File: src/rtl/occ_pattern_genchk.sv
// occ_pattern_genchk: 8b/10b link test-pattern generator (K28.5 comma + counter) and locking checker.
// Optional macro OCC_PATTERN_DISPERR_EN: RX disparity/not-in-table flags force a mismatch while LOCKED.
module occ_pattern_genchk #(
  parameter int unsigned g_BYTES         = 2,
  parameter int unsigned g_COMMA_PERIOD  = 32,
  parameter int unsigned g_ERR_CNT_WIDTH = 16,
  parameter int unsigned g_LOSS_THRESH   = 4
) (
  input  logic                       clk_i,
  input  logic                       rst_i,
  input  logic                       tx_en_i,
  output logic [8*g_BYTES-1:0]       tx_data_o,
  output logic [g_BYTES-1:0]         tx_charisk_o,
  input  logic                       rx_valid_i,
  input  logic [8*g_BYTES-1:0]       rx_data_i,
  input  logic [g_BYTES-1:0]         rx_charisk_i,
  input  logic [g_BYTES-1:0]         rx_disperr_i,
  input  logic [g_BYTES-1:0]         rx_notintable_i,
  input  logic                       clr_i,
  output logic                       locked_o,
  output logic                       err_o,
  output logic [g_ERR_CNT_WIDTH-1:0] err_cnt_o,
  output logic [g_ERR_CNT_WIDTH-1:0] frame_cnt_o
);

  localparam int unsigned W = 8 * g_BYTES;
  localparam int unsigned P = $clog2(g_COMMA_PERIOD);
  localparam logic [W-1:0]       COMMA_DATA = {8'hBC, {(g_BYTES-1){8'h95}}};
  localparam logic [g_BYTES-1:0] COMMA_K    = {1'b1, {(g_BYTES-1){1'b0}}};
  localparam logic [P-1:0]       SEED_LOW   = P'(1);
  localparam logic [3:0]         LOSS_LAST  = 4'(g_LOSS_THRESH - 1);

  typedef enum logic [1:0] {ST_HUNT, ST_SEED, ST_LOCKED} state_t;

  // Generator state
  logic [W-1:0]       g_q, g_d;
  logic [W-1:0]       tx_data_q, tx_data_d;
  logic [g_BYTES-1:0] tx_k_q, tx_k_d;

  // Checker state
  state_t                     state_q, state_d;
  logic [W-1:0]               e_q, e_d;
  logic [3:0]                 consec_q, consec_d;
  logic                       err_q, err_d;
  logic [g_ERR_CNT_WIDTH-1:0] err_cnt_q, err_cnt_d;
  logic [g_ERR_CNT_WIDTH-1:0] frame_cnt_q, frame_cnt_d;

  logic               rx_is_comma;
  logic               e_is_comma;
  logic [W-1:0]       exp_data;
  logic [g_BYTES-1:0] exp_k;
  logic               rx_match;
  logic               rx_line_err;

`ifdef OCC_PATTERN_DISPERR_EN
  assign rx_line_err = |(rx_disperr_i | rx_notintable_i);
`else
  logic unused_rx_flags;
  assign unused_rx_flags = ^{rx_disperr_i, rx_notintable_i};
  assign rx_line_err     = 1'b0;
`endif

  always_comb begin
    g_d       = g_q;
    tx_data_d = tx_data_q;
    tx_k_d    = tx_k_q;
    if (tx_en_i) begin
      if (g_q[P-1:0] == '0) begin
        tx_data_d = COMMA_DATA;
        tx_k_d    = COMMA_K;
      end else begin
        tx_data_d = g_q;
        tx_k_d    = '0;
      end
      g_d = g_q + 1'b1;
    end
  end

  always_comb begin
    rx_is_comma = (rx_data_i == COMMA_DATA) && (rx_charisk_i == COMMA_K);
    e_is_comma  = (e_q[P-1:0] == '0);
    exp_data    = e_is_comma ? COMMA_DATA : e_q;
    exp_k       = e_is_comma ? COMMA_K : '0;
    rx_match    = (rx_data_i == exp_data) && (rx_charisk_i == exp_k) && !rx_line_err;
  end

  always_comb begin
    state_d     = state_q;
    e_d         = e_q;
    consec_d    = consec_q;
    err_d       = 1'b0;
    err_cnt_d   = err_cnt_q;
    frame_cnt_d = frame_cnt_q;
    if (rx_valid_i) begin
      unique case (state_q)
        ST_HUNT: begin
          if (rx_is_comma) state_d = ST_SEED;
        end
        ST_SEED: begin
          if ((rx_charisk_i == '0) && (rx_data_i[P-1:0] == SEED_LOW)) begin
            e_d      = rx_data_i + 1'b1;
            consec_d = '0;
            state_d  = ST_LOCKED;
          end else begin
            state_d = ST_HUNT;
          end
        end
        ST_LOCKED: begin
          // e tracks the link position, so it advances on mismatches too
          e_d = e_q + 1'b1;
          if (rx_match) begin
            consec_d = '0;
            if (e_is_comma && (frame_cnt_q != '1)) frame_cnt_d = frame_cnt_q + 1'b1;
          end else begin
            err_d = 1'b1;
            if (err_cnt_q != '1) err_cnt_d = err_cnt_q + 1'b1;
            if (consec_q == LOSS_LAST) begin
              consec_d = '0;
              state_d  = ST_HUNT;
            end else begin
              consec_d = consec_q + 1'b1;
            end
          end
        end
        default: state_d = ST_HUNT;
      endcase
    end
    if (clr_i) begin
      err_cnt_d   = '0;
      frame_cnt_d = '0;
    end
  end

  always_ff @(posedge clk_i or posedge rst_i) begin
    if (rst_i) begin
      g_q         <= '0;
      tx_data_q   <= '0;
      tx_k_q      <= '0;
      state_q     <= ST_HUNT;
      e_q         <= '0;
      consec_q    <= '0;
      err_q       <= 1'b0;
      err_cnt_q   <= '0;
      frame_cnt_q <= '0;
    end else begin
      g_q         <= g_d;
      tx_data_q   <= tx_data_d;
      tx_k_q      <= tx_k_d;
      state_q     <= state_d;
      e_q         <= e_d;
      consec_q    <= consec_d;
      err_q       <= err_d;
      err_cnt_q   <= err_cnt_d;
      frame_cnt_q <= frame_cnt_d;
    end
  end

  assign tx_data_o    = tx_data_q;
  assign tx_charisk_o = tx_k_q;
  assign locked_o     = (state_q == ST_LOCKED);
  assign err_o        = err_q;
  assign err_cnt_o    = err_cnt_q;
  assign frame_cnt_o  = frame_cnt_q;

endmodule

File: config.mk
export PLATFORM = ihp-sg13g2
export DESIGN_NAME = occ_pattern_genchk
export DESIGN_NICKNAME = d
export VERILOG_FILES = /design/src/rtl/occ_pattern_genchk.sv
export SDC_FILE = /design/constraint.sdc
export NUM_CORES = 1
export LEC_CHECK = 0
export BUFFER_PORTS_ARGS = -buffer_cell sg13g2_buf_2
export CORE_AREA = 25 25 218 221
export DETAILED_ROUTE_END_ITERATION = 8
export DIE_AREA = 0 0 243 246
export PLACE_DENSITY_LB_ADDON = 0.15
export RECOVER_POWER = 50
export SLEW_MARGIN = 10
export SYNTH_ARGS = -nofsm -noshare
export SYNTH_HDL_FRONTEND = slang
export SYNTH_SLANG_ARGS = --single-unit
export TNS_END_PERCENT = 5
File: constraint.sdc
create_clock -name clk_i -period 2.1 [get_ports clk_i]
set_input_delay 0.105 -clock clk_i [delete_from_list [all_inputs] [get_ports clk_i]]
set_output_delay 0.105 -clock clk_i [all_outputs]
set_load 0.01 [all_outputs]
Word-level counts from Yosys, hierarchy flattened
Index checks and enable logic that the tools add are counted.
Cells by class
  add/sub/neg operators: 6
  equal/unequal tests: 15
  muxes and demuxes: 28
  reduce and logical (&&, ||, !) cells: 18
Operator list (number)
  16-bit two-way mux: 13
  16-bit by 1-bit adder with 16-bit output (second input constant): 5
  16-bit inequality test (second input constant): 2
  16-bit one-hot mux with 2 select lines: 1
  16-bit == test: 1
  16-bit == test (second input constant): 1
  2-bit two-way mux: 6
  4-bit two-way mux: 3
  4-bit AND reduction: 3
  2-bit nonzero test: 6
  5-bit logical NOT: 2
  2-bit inequality test (second input constant): 4
  4-bit one-hot mux with 2 select lines: 1
  2-bit one-hot mux with 3 select lines: 1
  5-bit by 1-bit == test with 1-bit output (second input constant): 1
  4-bit by 1-bit adder with 4-bit output (second input constant): 1
  2-bit == test (second input constant): 2
  4-bit by 2-bit == test with 1-bit output (second input constant): 1
  1-bit logical AND: 4
  2-bit logical NOT: 2
  1-bit two-way mux: 3
  3-bit AND reduction: 1
  2-bit by 1-bit == test with 1-bit output (second input constant): 1
  2-bit == test: 1
  2-bit by 1-bit inequality test with 1-bit output (second input constant): 1
Storage, ports and cells
  bits in registers: 89
  bits of input ports: 27
  output and inout bits: 52
  logic and storage cells: 76

Logic depth before layout (Yosys ltp)
Gate-level depths: netlist (run 1).
  depth after elaboration: 8
  gate-level depth with buffers: 13
  depth with buffers taken out: 8

Least setup slack after synthesis (run 1)
Ideal clock, no wire load.
  path kind: register -> register
  start: register e_q[0]
  end: register frame_cnt_q[8] (netlist: frame_cnt_o[8])
  library setup time: 0.122 ns
  data arrival time: 1.594 ns
  required time: 1.978 ns
  slack: 0.384 ns
  stages on the path, launching flop included: 12
  buffers on the path: 4
  clock period less this slack: 1.716 ns
  cells stage by stage: dfrbpq_1 > buf_8 > nor4_2 > and2_1 > buf_8 > mux2_2 > or4_1 > buf_4 > or3_2 > buf_4 > nor3_1 > mux2_1
Between the ends
  cells in the longest elaborated chain, start to end: 6
  elaborated cells on any way between the ends: 10
  classes of those cells: 2 x eq/ne; 2 x mux; 6 x reduce/logical
RTL lines
  start, declared: RTL line 42  | logic [W-1:0] e_q, e_d;
  start signal, assigned: RTL line 140  | e_q <= '0;
  start signal, assigned: RTL line 150  | e_q <= e_d;
  5-bit logical NOT: RTL line 81  | e_is_comma = (e_q[P-1:0] == '0);
  16-bit two-way mux / 2-bit two-way mux (equally long branches): RTL line 82, 83
  16-bit == test / 2-bit == test (equally long branches): RTL line 84  | rx_match = (rx_data_i == exp_data) && (rx_charisk_i == exp_k) && !rx_line_err;
  1-bit logical AND: RTL line 84
  2-bit nonzero test (no source line)
  4-bit AND reduction (no source line) *
  end signal, assigned: RTL line 154  | frame_cnt_q <= frame_cnt_d;
  end, declared: RTL line 46  | logic [g_ERR_CNT_WIDTH-1:0] frame_cnt_q, frame_cnt_d;
Mark *: on every way between the ends. The rest lies on a longest branch, timed or not.
A chain may end at the register's enable or synchronous reset.

Final worst setup path (run 1)
  start: register e_q[0]
  end: register frame_cnt_q[3] (netlist: frame_cnt_o[3])
Same word-level chain as after synthesis.

==> reports/metrics.cfg, run 1 <==
[grt]
antenna_found_initial=0
grtUsageTotal_pct=4.45
grt_pass1_wl_mm=30.6
grt_pass1_vias=4449
grt_max_degree=17
grt-ovfl-total=0

[logic_synthesis]
synth_comb_area_leader=simple AND/OR/NAND/NOR gates
syn_nets=604
syn_area_per_cell_sq_um=15.9
yosysTopAreaCell=dfrbpq_1
synth_xor_area_share_pct=5.21
yosys_warnings=1
syn_area_sq_um=9200
synth_seq_area_share_pct=46.8
synth-simple-area-share_pct=23.7
synth_flop_cell=dfrbpq_1
synth_top_area_share_pct=46.8
synth_compound_area_share_pct=12.4
synth_cells=577
synth_area_leaders=dfrbpq_1, o21ai_1, mux2_1, nand2_1, xnor2_1
synth_mux_area_share_pct=5.17
synth_cell_types=36
ys_ff_latch=88

[clock_tree]
cts_tree=built
postCtsSetupBuffers=0
hold_buffers=0
cts.reportedPaths.clkPinSlew_ns=0.03
cts_sinks=88
clkLatencyLatePin_ns=0.30
clockBufferDepth=2
numCtsBuffers=17
cts_resized=0
cts-root-buf=buf_8
cts_max_level=4

[layout]
area_growth_pct=14.8
nNetsFinal=704
drive_gt1_share_pct=9.66
antenna_cells=0
utilization_pct=28.5
fillers=2554

[die]
io-pin-count=79
die_w_microns=243
initial_utilization_pct=24.8
core_sq_um=37100
dieArea_sq_um=59800
fp.dieH_microns=246
placementRows=51
tapCellCount=0

[critical_path]
r2r_cells=9
cp-end-kind=flop
r2r_slack_ns=0.17
worstPathRequired_ns=2.26
r2r_end=frame_cnt_o[3]
r2r_start=e_q[0]
crit_path_max_fanout=8
critical_path_class=flop to flop
crit_arrival_ns=2.10
critical_path.startpoint_type=flop

[sta]
fmax_mhz=517
setup_viol=0
rsz0062_at_grt=no
whs_ns=0.0338
hold_viol_final=0
post-route-period-util_pct=92.1
finClkSkew_ns=0.00737
setup_tns_ns=0
relSlewSlack_pct=85.5
slew_violations=0
drv_fanout=1
worst_pin_slew_ns=0.363
finalCriticalPeriod_ns=1.93

[flow_run]
cap_violations=0

[power_and_ir_drop]
total_power_uw=5740
max-vdd-ir-drop_v=0.00478
p_leak_uw=1.70
power.density_nw_per_um2=544

[placed_design]
io_buffers=73
gp_congestion=0.511
place_hpwl_mm=15.5

[worst_hold_path]
hp-class=input port to flop
min_delay_worst_endpoint=tx_data_o[1]
hold_depth=2
hold_start=tx_en_i

[routing]
wl_per_cell_microns=28.9
detail_route.vias_per_cell=6.17
firstDrtPassIters=4
wl_mm=19.8
ant_nets=0
drc=0
drt-initial-drc-count=149
vias=4214

[status]
outcome=finished with violations
violations=fanout limit

-- cells in the mapped netlist, drive strengths merged (2+ instances only) --
| master | count |
|---|---|
| a221oi | 4 |
| a22oi | 12 |
| xnor2 | 19 |
| nor3 | 15 |
| nand2 | 39 |
| nor2b | 20 |
| and2 | 12 |
| nand3b | 2 |
| xor2 | 14 |
| a21oi | 26 |
| nand2b | 22 |
| nand4 | 12 |
| inv | 38 |
| o21ai | 68 |
| or4 | 4 |
| and3 | 5 |
| or2 | 7 |
| dfrbpq | 88 |
| and4 | 4 |
| nor2 | 34 |
| buf | 41 |
| nand3 | 23 |
| a21o | 8 |
| or3 | 16 |
| nor4 | 17 |
| mux2 | 26 |
-- registers in the layout (all words and copies together), names as in the netlist --
name and flops:
tx_charisk_o 1, state_q 2, frame_cnt_o 16, err_cnt_o 16
err_o 1, consec_q 4, g_q 16, tx_data_o 16
e_q 16
-- layout make-up --
cell class	count	area, sq um	share of cell area, %
Inverter	38	209	1.98
Tie cell	1	7.26	0.0687
Clock buffer	17	749	7.10
Clock inverter	8	43.5	0.412
Multi-Input combinational cell	409	4280	40.5
Timing Repair Buffer	122	960	9.09
Sequential cell	88	4310	40.8
-- cell families after synthesis --
kind of cell,after synthesis
XOR/XNOR,33
multiplexers,26
AND/OR/NAND/NOR,232
other,1
buffers and inverters,79
flip-flops,88
AO/OA/AOI/OAI,118
-- layout by cell type, fill, tap and decap left out, drive strengths merged --
cell    count
dfrbpq     88
buf       139
mux2       26
a22oi      12
xor2       14
a21oi      26
nand2      39
xnor2      19
and4        4
or4         4
nand4      12
o21ai      68
a221oi      4
nand3      23
tielo       1
nand2b     22
nand3b      2
inv        46
or2         7
or3        16
nor2       34
nor2b      20
nor4       17
and3        5
and2       12
a21o        8
nor3       15
-- critical path, cell delays in order, from the launching register on --
cell      delay [ns]
dfrbpq_1        0.23
nor4_2          0.20
and2_1          0.18
buf_1           0.12
a22oi_1         0.12
or4_1           0.32
or3_2           0.25
buf_2           0.14
or3_1           0.15
a21oi_1         0.08
-- metrics by stage --
stage	instances	setup slack [ns]	cell area (sq um)
after floorplan	577	0.266	9200
after global placement	658	0.202	9840
after detailed placement	658	0.169	9840
after CTS	683	0.160	10600
after global routing	683	0.0206	10600
final	683	0.166	10600
-- metal layers --
layer / global-route usage (%) / vias up / wire [microns]
Metal5: 0 / - / 0
Metal4: 0 / 0 / 73
Metal3: 7.66 / 20 / 9530
Metal2: 10.4 / 1934 / 10200
Metal1: - / 2260 / -
-- report_power, final --
part	switching (uW)	internal [uW]
logic	618	481
registers	212	2710
clock network	565	1150
-- how the worst max path moves through the flow --
stage                 from             end  slack [ns]  cells past startpoint
global route        e_q[0]  frame_cnt_o[3]        0.02                      9
detailed placement  e_q[0]  frame_cnt_o[3]        0.17                      9
floorplan            rst_i     consec_q[0]        0.27                      1
finish              e_q[0]  frame_cnt_o[3]        0.17                      9
CTS                 e_q[0]  frame_cnt_o[3]        0.16                      9
global placement    e_q[0]    err_cnt_o[5]        0.20                     11
No activity file was read; power rests on OpenSTA's default activity.
==> run 2: changes to the inputs <==
--- a/config.mk
+++ b/config.mk
@@ -6,9 +6,9 @@
 export NUM_CORES = 1
 export LEC_CHECK = 0
 export BUFFER_PORTS_ARGS = -buffer_cell sg13g2_buf_2
-export CORE_AREA = 25 25 218 221
+export CORE_AREA = 25 25 152 155
 export DETAILED_ROUTE_END_ITERATION = 8
-export DIE_AREA = 0 0 243 246
+export DIE_AREA = 0 0 177 180
 export PLACE_DENSITY_LB_ADDON = 0.15
 export RECOVER_POWER = 50
 export SLEW_MARGIN = 10
==> run 2 against run 1 <==
The flow still finishes with violations (fanout limit). Final cell count shrank 0.44%. Core utilization grew 35 points. Global-route usage grew 3.0 points. Setup slack gained 0.022 ns. Clock power shrank 40%. Sequential share of layout area grew 1.4 points. Critical path type unchanged. Largest power group unchanged. Highest routed layer is now Metal5.
==> reports/metrics.cfg, run 2 (same netlist as run 1, synthesis figures left out) <==
[die]
tapCellCount=0  ; unchanged
initial_utilization_pct=56.7  ; +32 points
placementRows=34  ; -33%
die_w_microns=177  ; -27%
fp.dieH_microns=180  ; -27%
io-pin-count=79  ; unchanged
core_sq_um=16200  ; -56%
dieArea_sq_um=31900  ; -47%

[sta]
finClkSkew_ns=0.00401  ; -0.00336 ns
worst_pin_slew_ns=0.383  ; +0.0202 ns
setup_viol=0  ; unchanged
post-route-period-util_pct=91.0  ; -1.1 points
fmax_mhz=523  ; +1.2%
hold_viol_final=0  ; unchanged
relSlewSlack_pct=84.7  ; -0.81 points
layout_setup_ws_ns=0.188  ; +0.0223 ns
rsz0062_at_grt=no
setup_tns_ns=0  ; unchanged
finalCriticalPeriod_ns=1.91  ; -0.0223 ns
drv_fanout=1  ; unchanged
slew_violations=0  ; unchanged

[clock_tree]
numCtsBuffers=17  ; unchanged
cts_sinks=88  ; unchanged
cts_max_level=4  ; unchanged
clockBufferDepth=2  ; unchanged
postCtsSetupBuffers=0  ; unchanged
cts.reportedPaths.clkPinSlew_ns=0.04  ; about the same
clkLatencyLatePin_ns=0.34  ; +0.04 ns
cts_tree=built
cts-root-buf=buf_4

[worst_hold_path]
hp-class=input port to flop

[status]
violations=fanout limit
outcome=finished with violations

[critical_path]
r2r_end=frame_cnt_o[1]
worstPathRequired_ns=2.31  ; +0.05 ns
critical_path.startpoint_type=flop
crit_arrival_ns=2.12  ; +0.02 ns
critical_path_class=flop to flop
r2r_start=e_q[0]
r2r_cells=8  ; -1
cp-end-kind=flop
crit_path_max_fanout=8  ; unchanged
r2r_slack_ns=0.19  ; +0.02 ns
setup.worst_path.end=frame_cnt_o[1]
crit_start=e_q[0]

[grt]
grt_pass1_wl_mm=28.1  ; -8.2%
grt_pass1_vias=4374  ; -1.7%
grt_max_degree=17  ; unchanged
grt-ovfl-total=0  ; unchanged
grtUsageTotal_pct=7.42  ; +3.0 points
antenna_found_initial=0  ; unchanged

[power_and_ir_drop]
p_leak_uw=0.421  ; -75%
total_power_uw=5020  ; -13%
power.density_nw_per_um2=491  ; -9.6%
max-vdd-ir-drop_v=0.00848  ; +77%

[routing]
firstDrtPassIters=4  ; unchanged
drc=0  ; unchanged
ant_nets=0  ; unchanged
wl_per_cell_microns=25.2  ; -13%
detail_route.vias_per_cell=6.33  ; +2.6%
wl_mm=17.1  ; -13%
drt-initial-drc-count=232  ; +56%
vias=4305  ; +2.2%

[layout]
finalInstanceArea_sq_um=10200  ; -3.3%
drive_gt1_share_pct=11.8  ; +2.1 points
final_cell_mix=dfrbpq_1, o21ai_1, buf_1, buf_2, inv_1
area_growth_pct=11.0
nNetsFinal=701  ; -0.43%
multi_input_area_sq_um=4280  ; about the same
antenna_cells=0  ; unchanged
utilization_pct=63.0  ; +35 points
layout_commonest_cell=dfrbpq_1
regArea_sq_um=4310  ; unchanged
fillers=867  ; -66%

[placed_design]
io_buffers=73  ; unchanged
dp_slack_ns=0.191  ; +0.0220 ns
postPlaceCellArea_sq_um=9800  ; -0.41%
place_hpwl_mm=13.4  ; -14%
gp_congestion=0.515  ; +0.74%

[flow_run]
cap_violations=0  ; unchanged

-- run 2: how the worst min path moves through the flow --
stage / startpoint / end / slack, ns / depth (start not counted)
floorplan: g_q[15] / g_q[15] / 0.26 / 1
detailed placement: g_q[15] / g_q[15] / 0.28 / 1
global placement: tx_data_o[12] / tx_data_o[12] / 0.28 / 2
global route: rx_valid_i / state_q[1] / 0.01 / 3
CTS: rx_valid_i / state_q[1] / 0.01 / 3
finish: rx_valid_i / state_q[1] / 0.03 / 3
-- run 2: worst max-delay path, stage by stage, from the launching register on --
cell and delay [ns]:
dfrbpq_1 0.24, nor4_2 0.21, and2_2 0.20, mux2_2 0.21, or4_1 0.28, or3_2 0.26, buf_1 0.16, or3_1 0.15
a21oi_1 0.08
-- run 2: layout make-up --
cell class	instances	share of cell area, %
tie cells	1	0.0710
inverters	38	2.04
multi-input cells	409	41.9
clock buffers	17	3.84
clock inverters	8	0.426
repair buffers	119	9.50
flip-flops and latches	88	42.2
-- run 2: metal layers --
| metal | GRT usage [%] | vias to the layer above | wire (microns) |
|---|---|---|---|
| Metal5 | 0 | - | 26 |
| Metal1 | - | 2254 | - |
| Metal4 | 0.316 | 3 | 623 |
| Metal3 | 11.2 | 97 | 7320 |
| Metal2 | 18.9 | 1951 | 9150 |
-- run 2: power by group --
| group | total [uW] | switching (uW) | internal (uW) |
|---|---|---|---|
| sequential | 2920 | 215 | 2710 |
| clock | 1030 | 445 | 586 |
| combinational | 1060 | 589 | 474 |
-- run 2: per-stage QoR --
step | cells | hold slack [ns]
5_1_grt | 680 | 0.0121
3_5_place_dp | 654 | 0.278
6_report | 680 | 0.0281
3_3_place_gp | 654 | 0.280
4_1_cts | 680 | 0.0134
2_1_floorplan | 577 | 0.262
-- run 2: repair_timing --
| item | CTS | global route |
|---|---|---|
| endpoints found under the hold margin | 1 | 0 |
| hold buffers | 1 | 0 |
| setup endpoints to repair | 0 | 4 |
| resized for setup | 0 | 1 |
==> run 3: changes to the inputs <==
--- a/config.mk
+++ b/config.mk
@@ -5,10 +5,11 @@
 export SDC_FILE = /design/constraint.sdc
 export NUM_CORES = 1
 export LEC_CHECK = 0
+export ABC_AREA = 1
 export BUFFER_PORTS_ARGS = -buffer_cell sg13g2_buf_2
-export CORE_AREA = 25 25 152 155
+export CORE_AREA = 35 35 161 164
 export DETAILED_ROUTE_END_ITERATION = 8
-export DIE_AREA = 0 0 177 180
+export DIE_AREA = 0 0 196 199
 export PLACE_DENSITY_LB_ADDON = 0.15
 export RECOVER_POWER = 50
 export SLEW_MARGIN = 10
==> run 3 against run 2 <==
The run still ends with fanout limit unresolved. Sequential power is 7% lower. Via count shrank 3.4%. Register-to-register slack got worse by 0.03 ns. Core utilization rose by 1.9 points. Synthesized cell count increased by 5.9%. Final cell count up 8.4%. Power shrank 15%. Critical endpoint is now frame_cnt_o[14].
==> reports/metrics.cfg, run 3 <==
[status]
outcome=finished with violations
violations=fanout limit

[logic_synthesis]
synth_cell_types=35  ; -2.8%
syn_area_sq_um=8920  ; -3.1%
synthTopCellsByCount=nand2_1, dfrbpq_1, inv_1
yosysTopAreaCell=dfrbpq_1
synth_seq_area_share_pct=48.3  ; +1.5 points
syn_nets=638  ; +5.6%
post-synth-top-count-cell=nand2_1
synth_cells=611  ; +5.9%
syn_area_per_cell_sq_um=14.6  ; -8.5%
ys_ff_latch=88  ; unchanged
yosys_warnings=1  ; unchanged
synth_area_leaders=dfrbpq_1, nand2_1, o21ai_1, inv_1, nor2_1
synth_flop_cell=dfrbpq_1
synth_top_area_share_pct=48.3  ; +1.5 points

[layout]
nNetsFinal=758  ; +8.1%
stdcell_count=737  ; +8.4%
area_growth_pct=14.1
drive_gt1_share_pct=14.5  ; +2.8 points
final_cell_mix=nand2_1, inv_1, dfrbpq_1, buf_1, o21ai_1
antenna_cells=0  ; unchanged
layout_commonest_cell=nand2_1

[sta]
setup_viol=0  ; unchanged
whs_ns=0.0506  ; +0.0225 ns
finalCriticalPeriod_ns=1.94  ; +0.0284 ns
hold_viol_final=0  ; unchanged
post-route-period-util_pct=92.4  ; +1.4 points
drv_fanout=1  ; unchanged
relSlewSlack_pct=83.4  ; -1.3 points
setup_tns_ns=0  ; unchanged
finClkSkew_ns=0.00461  ; +0.000602 ns
fmax_mhz=515  ; -1.5%
worst_pin_slew_ns=0.415  ; +0.0326 ns
rsz0062_at_grt=yes
slew_violations=0  ; unchanged

[routing]
firstDrtPassIters=4  ; unchanged
drt-initial-drc-count=178  ; -23%
ant_nets=0  ; unchanged
drt-metal2-wl_mm=9.55  ; +4.4%
wl_per_cell_microns=22.7  ; -9.7%
wl_mm=16.8  ; -2.1%
drc=0  ; unchanged
detail_route.vias_per_cell=5.64  ; -11%
wl_metal4_microns=265  ; -57%
wl_metal3_mm=6.95  ; -5.1%
vias=4157  ; -3.4%

[clock_tree]
cts.reportedPaths.clkPinSlew_ns=0.03  ; about the same
clkLatencyLatePin_ns=0.34  ; about the same
cts_sinks=88  ; unchanged
numCtsBuffers=17  ; unchanged
cts_tree=built
clockBufferDepth=2  ; unchanged
cts-root-buf=buf_4
cts_max_level=4  ; unchanged

[grt]
grt-ovfl-total=0  ; unchanged
grtUsageTotal_pct=5.70  ; -1.7 points
grt_max_degree=17  ; unchanged
grt_pass1_vias=4145  ; -5.2%
grt_pass1_wl_mm=26.3  ; -6.6%
antenna_found_initial=0  ; unchanged

[critical_path]
cp_common_cell=nand2_2
crit_chain=nand2_2 > nor2_2 > nand2_2 > nor2_2 > nand2_2 > nor2_2 > nand2_2 > nor2_2 > nand2_1 > nor2_2 > nand2_1 > inv_2 > nand2_2 > nor3_2 > nand2_1 > nand2b_2 > nand2_2 > buf_1 > nand2_1 > o21ai_1
cp_slowest_stage_delay_ns=0.21  ; -0.07 ns
r2r_cells=20  ; +12
crit_arrival_ns=2.16  ; +0.04 ns
r2r_slack_ns=0.16  ; -0.03 ns
r2r_start=frame_cnt_o[0]
path_buf_inv=2  ; +1
worstPathRequired_ns=2.32  ; about the same
critical_path.startpoint_type=flop
path_delay_family=simple AND/OR/NAND/NOR gates
crit_slowest_cell=dfrbpq_2
critical_path_class=flop to flop
cp-end-kind=flop
r2r_end=frame_cnt_o[14]
crit_path_max_fanout=6  ; -2

[placed_design]
place_hpwl_mm=13.3  ; -0.43%
io_buffers=73  ; unchanged
gp_congestion=0.530  ; +2.9%
dp_cells=705  ; +7.8%

[die]
tapCellCount=0  ; unchanged
placementRows=33  ; -2.9%
fp.dieH_microns=199  ; +11%
initial_utilization_pct=56.9  ; +0.14 points
io-pin-count=79  ; unchanged
die_w_microns=196  ; +11%
core_sq_um=15700  ; -3.3%
dieArea_sq_um=39000  ; +22%

[worst_hold_path]
hold_depth=4  ; +1
hp-class=input port to flop
min_delay_worst_endpoint=state_q[1]
hold_start=rx_data_i[3]

[flow_run]
cap_violations=0  ; unchanged

[power_and_ir_drop]
total_power_uw=4260  ; -15%
power.density_nw_per_um2=419  ; -15%
max-vdd-ir-drop_v=0.00582  ; -31%
p_leak_uw=0.394  ; -6.4%

==> run 3: changes by cell type after synthesis, moves of 11 or more <==
cell and delta:
and2_1 -11, buf_1 -21, inv_1 +46, mux2_1 -24
nand2_1 +58, nand2b_1 -16, nor2_1 +23, nor3_1 +17
nor4_1 -11, or3_1 -15
==> run 3: kinds of logic after synthesis <==
logic type      after synthesis  synth area share, %
xor+xnor                     34                 5.53
compound gates              104                 10.9
buf+inv                     110                 9.19
other cells                   1               0.0814
simple gates                274                 26.0
flops                        88                 48.3
==> run 3: metrics by stage <==
stage | utilization [%] | setup slack (ns) | instance area (sq um)
floorplan | - | 0.266 | 8920
global placement | 61.6 | 0.156 | 9670
detailed placement | 61.6 | 0.0127 | 9670
CTS | 64.8 | 0.0224 | 10200
global route | 64.9 | -0.00194 | 10200
finish | 64.9 | 0.160 | 10200
==> run 3: power by group <==
| group | total [uW] | switching [uW] | internal, uW |
|---|---|---|---|
| clock | 1010 | 428 | 586 |
| combinational | 516 | 291 | 225 |
| sequential | 2730 | 126 | 2600 |
==> run 3: worst register-to-register path: stages, from the launching register on <==
cell      delay, ns
dfrbpq_2       0.21
nand2_2        0.07
nor2_2         0.09
nand2_2        0.07
nor2_2         0.09
nand2_2        0.07
nor2_2         0.09
nand2_2        0.07
nor2_2         0.07
nand2_1        0.09
nor2_2         0.09
nand2_1        0.07
inv_2          0.05
nand2_2        0.07
nor3_2         0.12
nand2_1        0.08
nand2b_2       0.06
nand2_2        0.13
buf_1          0.13
nand2_1        0.05
o21ai_1        0.05
==> run 3: routing by layer <==
| layer | GRT usage, % | share of wire (%) | vias up |
|---|---|---|---|
| Metal1 | - | - | 2279 |
| Metal2 | 14.7 | 57 | 1812 |
| Metal3 | 8.72 | 41 | 66 |
| Metal4 | 0 | 1.6 | 0 |
| Metal5 | 0 | 0 | - |
==> run 3: layout make-up <==
cell class,count,area (sq um)
clock inverters,8,43.5
repair buffers,123,1060
fillers,825,5510
tie cells,1,7.26
multi-input cells,412,3820
clock buffers,17,392
flip-flops and latches,88,4320
inverters,88,535
==> run 3: how the worst max path moves through the flow <==
stage	cells past startpoint	from	slack (ns)	end
after detailed placement	19	frame_cnt_o[0]	0.01	frame_cnt_o[3]
after global placement	19	frame_cnt_o[0]	0.16	frame_cnt_o[8]
after CTS	19	frame_cnt_o[0]	0.02	frame_cnt_o[3]
after global routing	19	frame_cnt_o[0]	-0.002	frame_cnt_o[3]
final	20	frame_cnt_o[0]	0.16	frame_cnt_o[14]
after floorplan	1	rst_i	0.27	consec_q[0]
==> run 3: what timing repair did <==
action,in CTS,in global routing
endpoints found under the hold margin,3,0
gates cloned,0,0
gates resized for setup,0,13
endpoints found under the setup margin,1,29
pin swaps,1,2
setup buffers,2,2
hold buffers,3,0
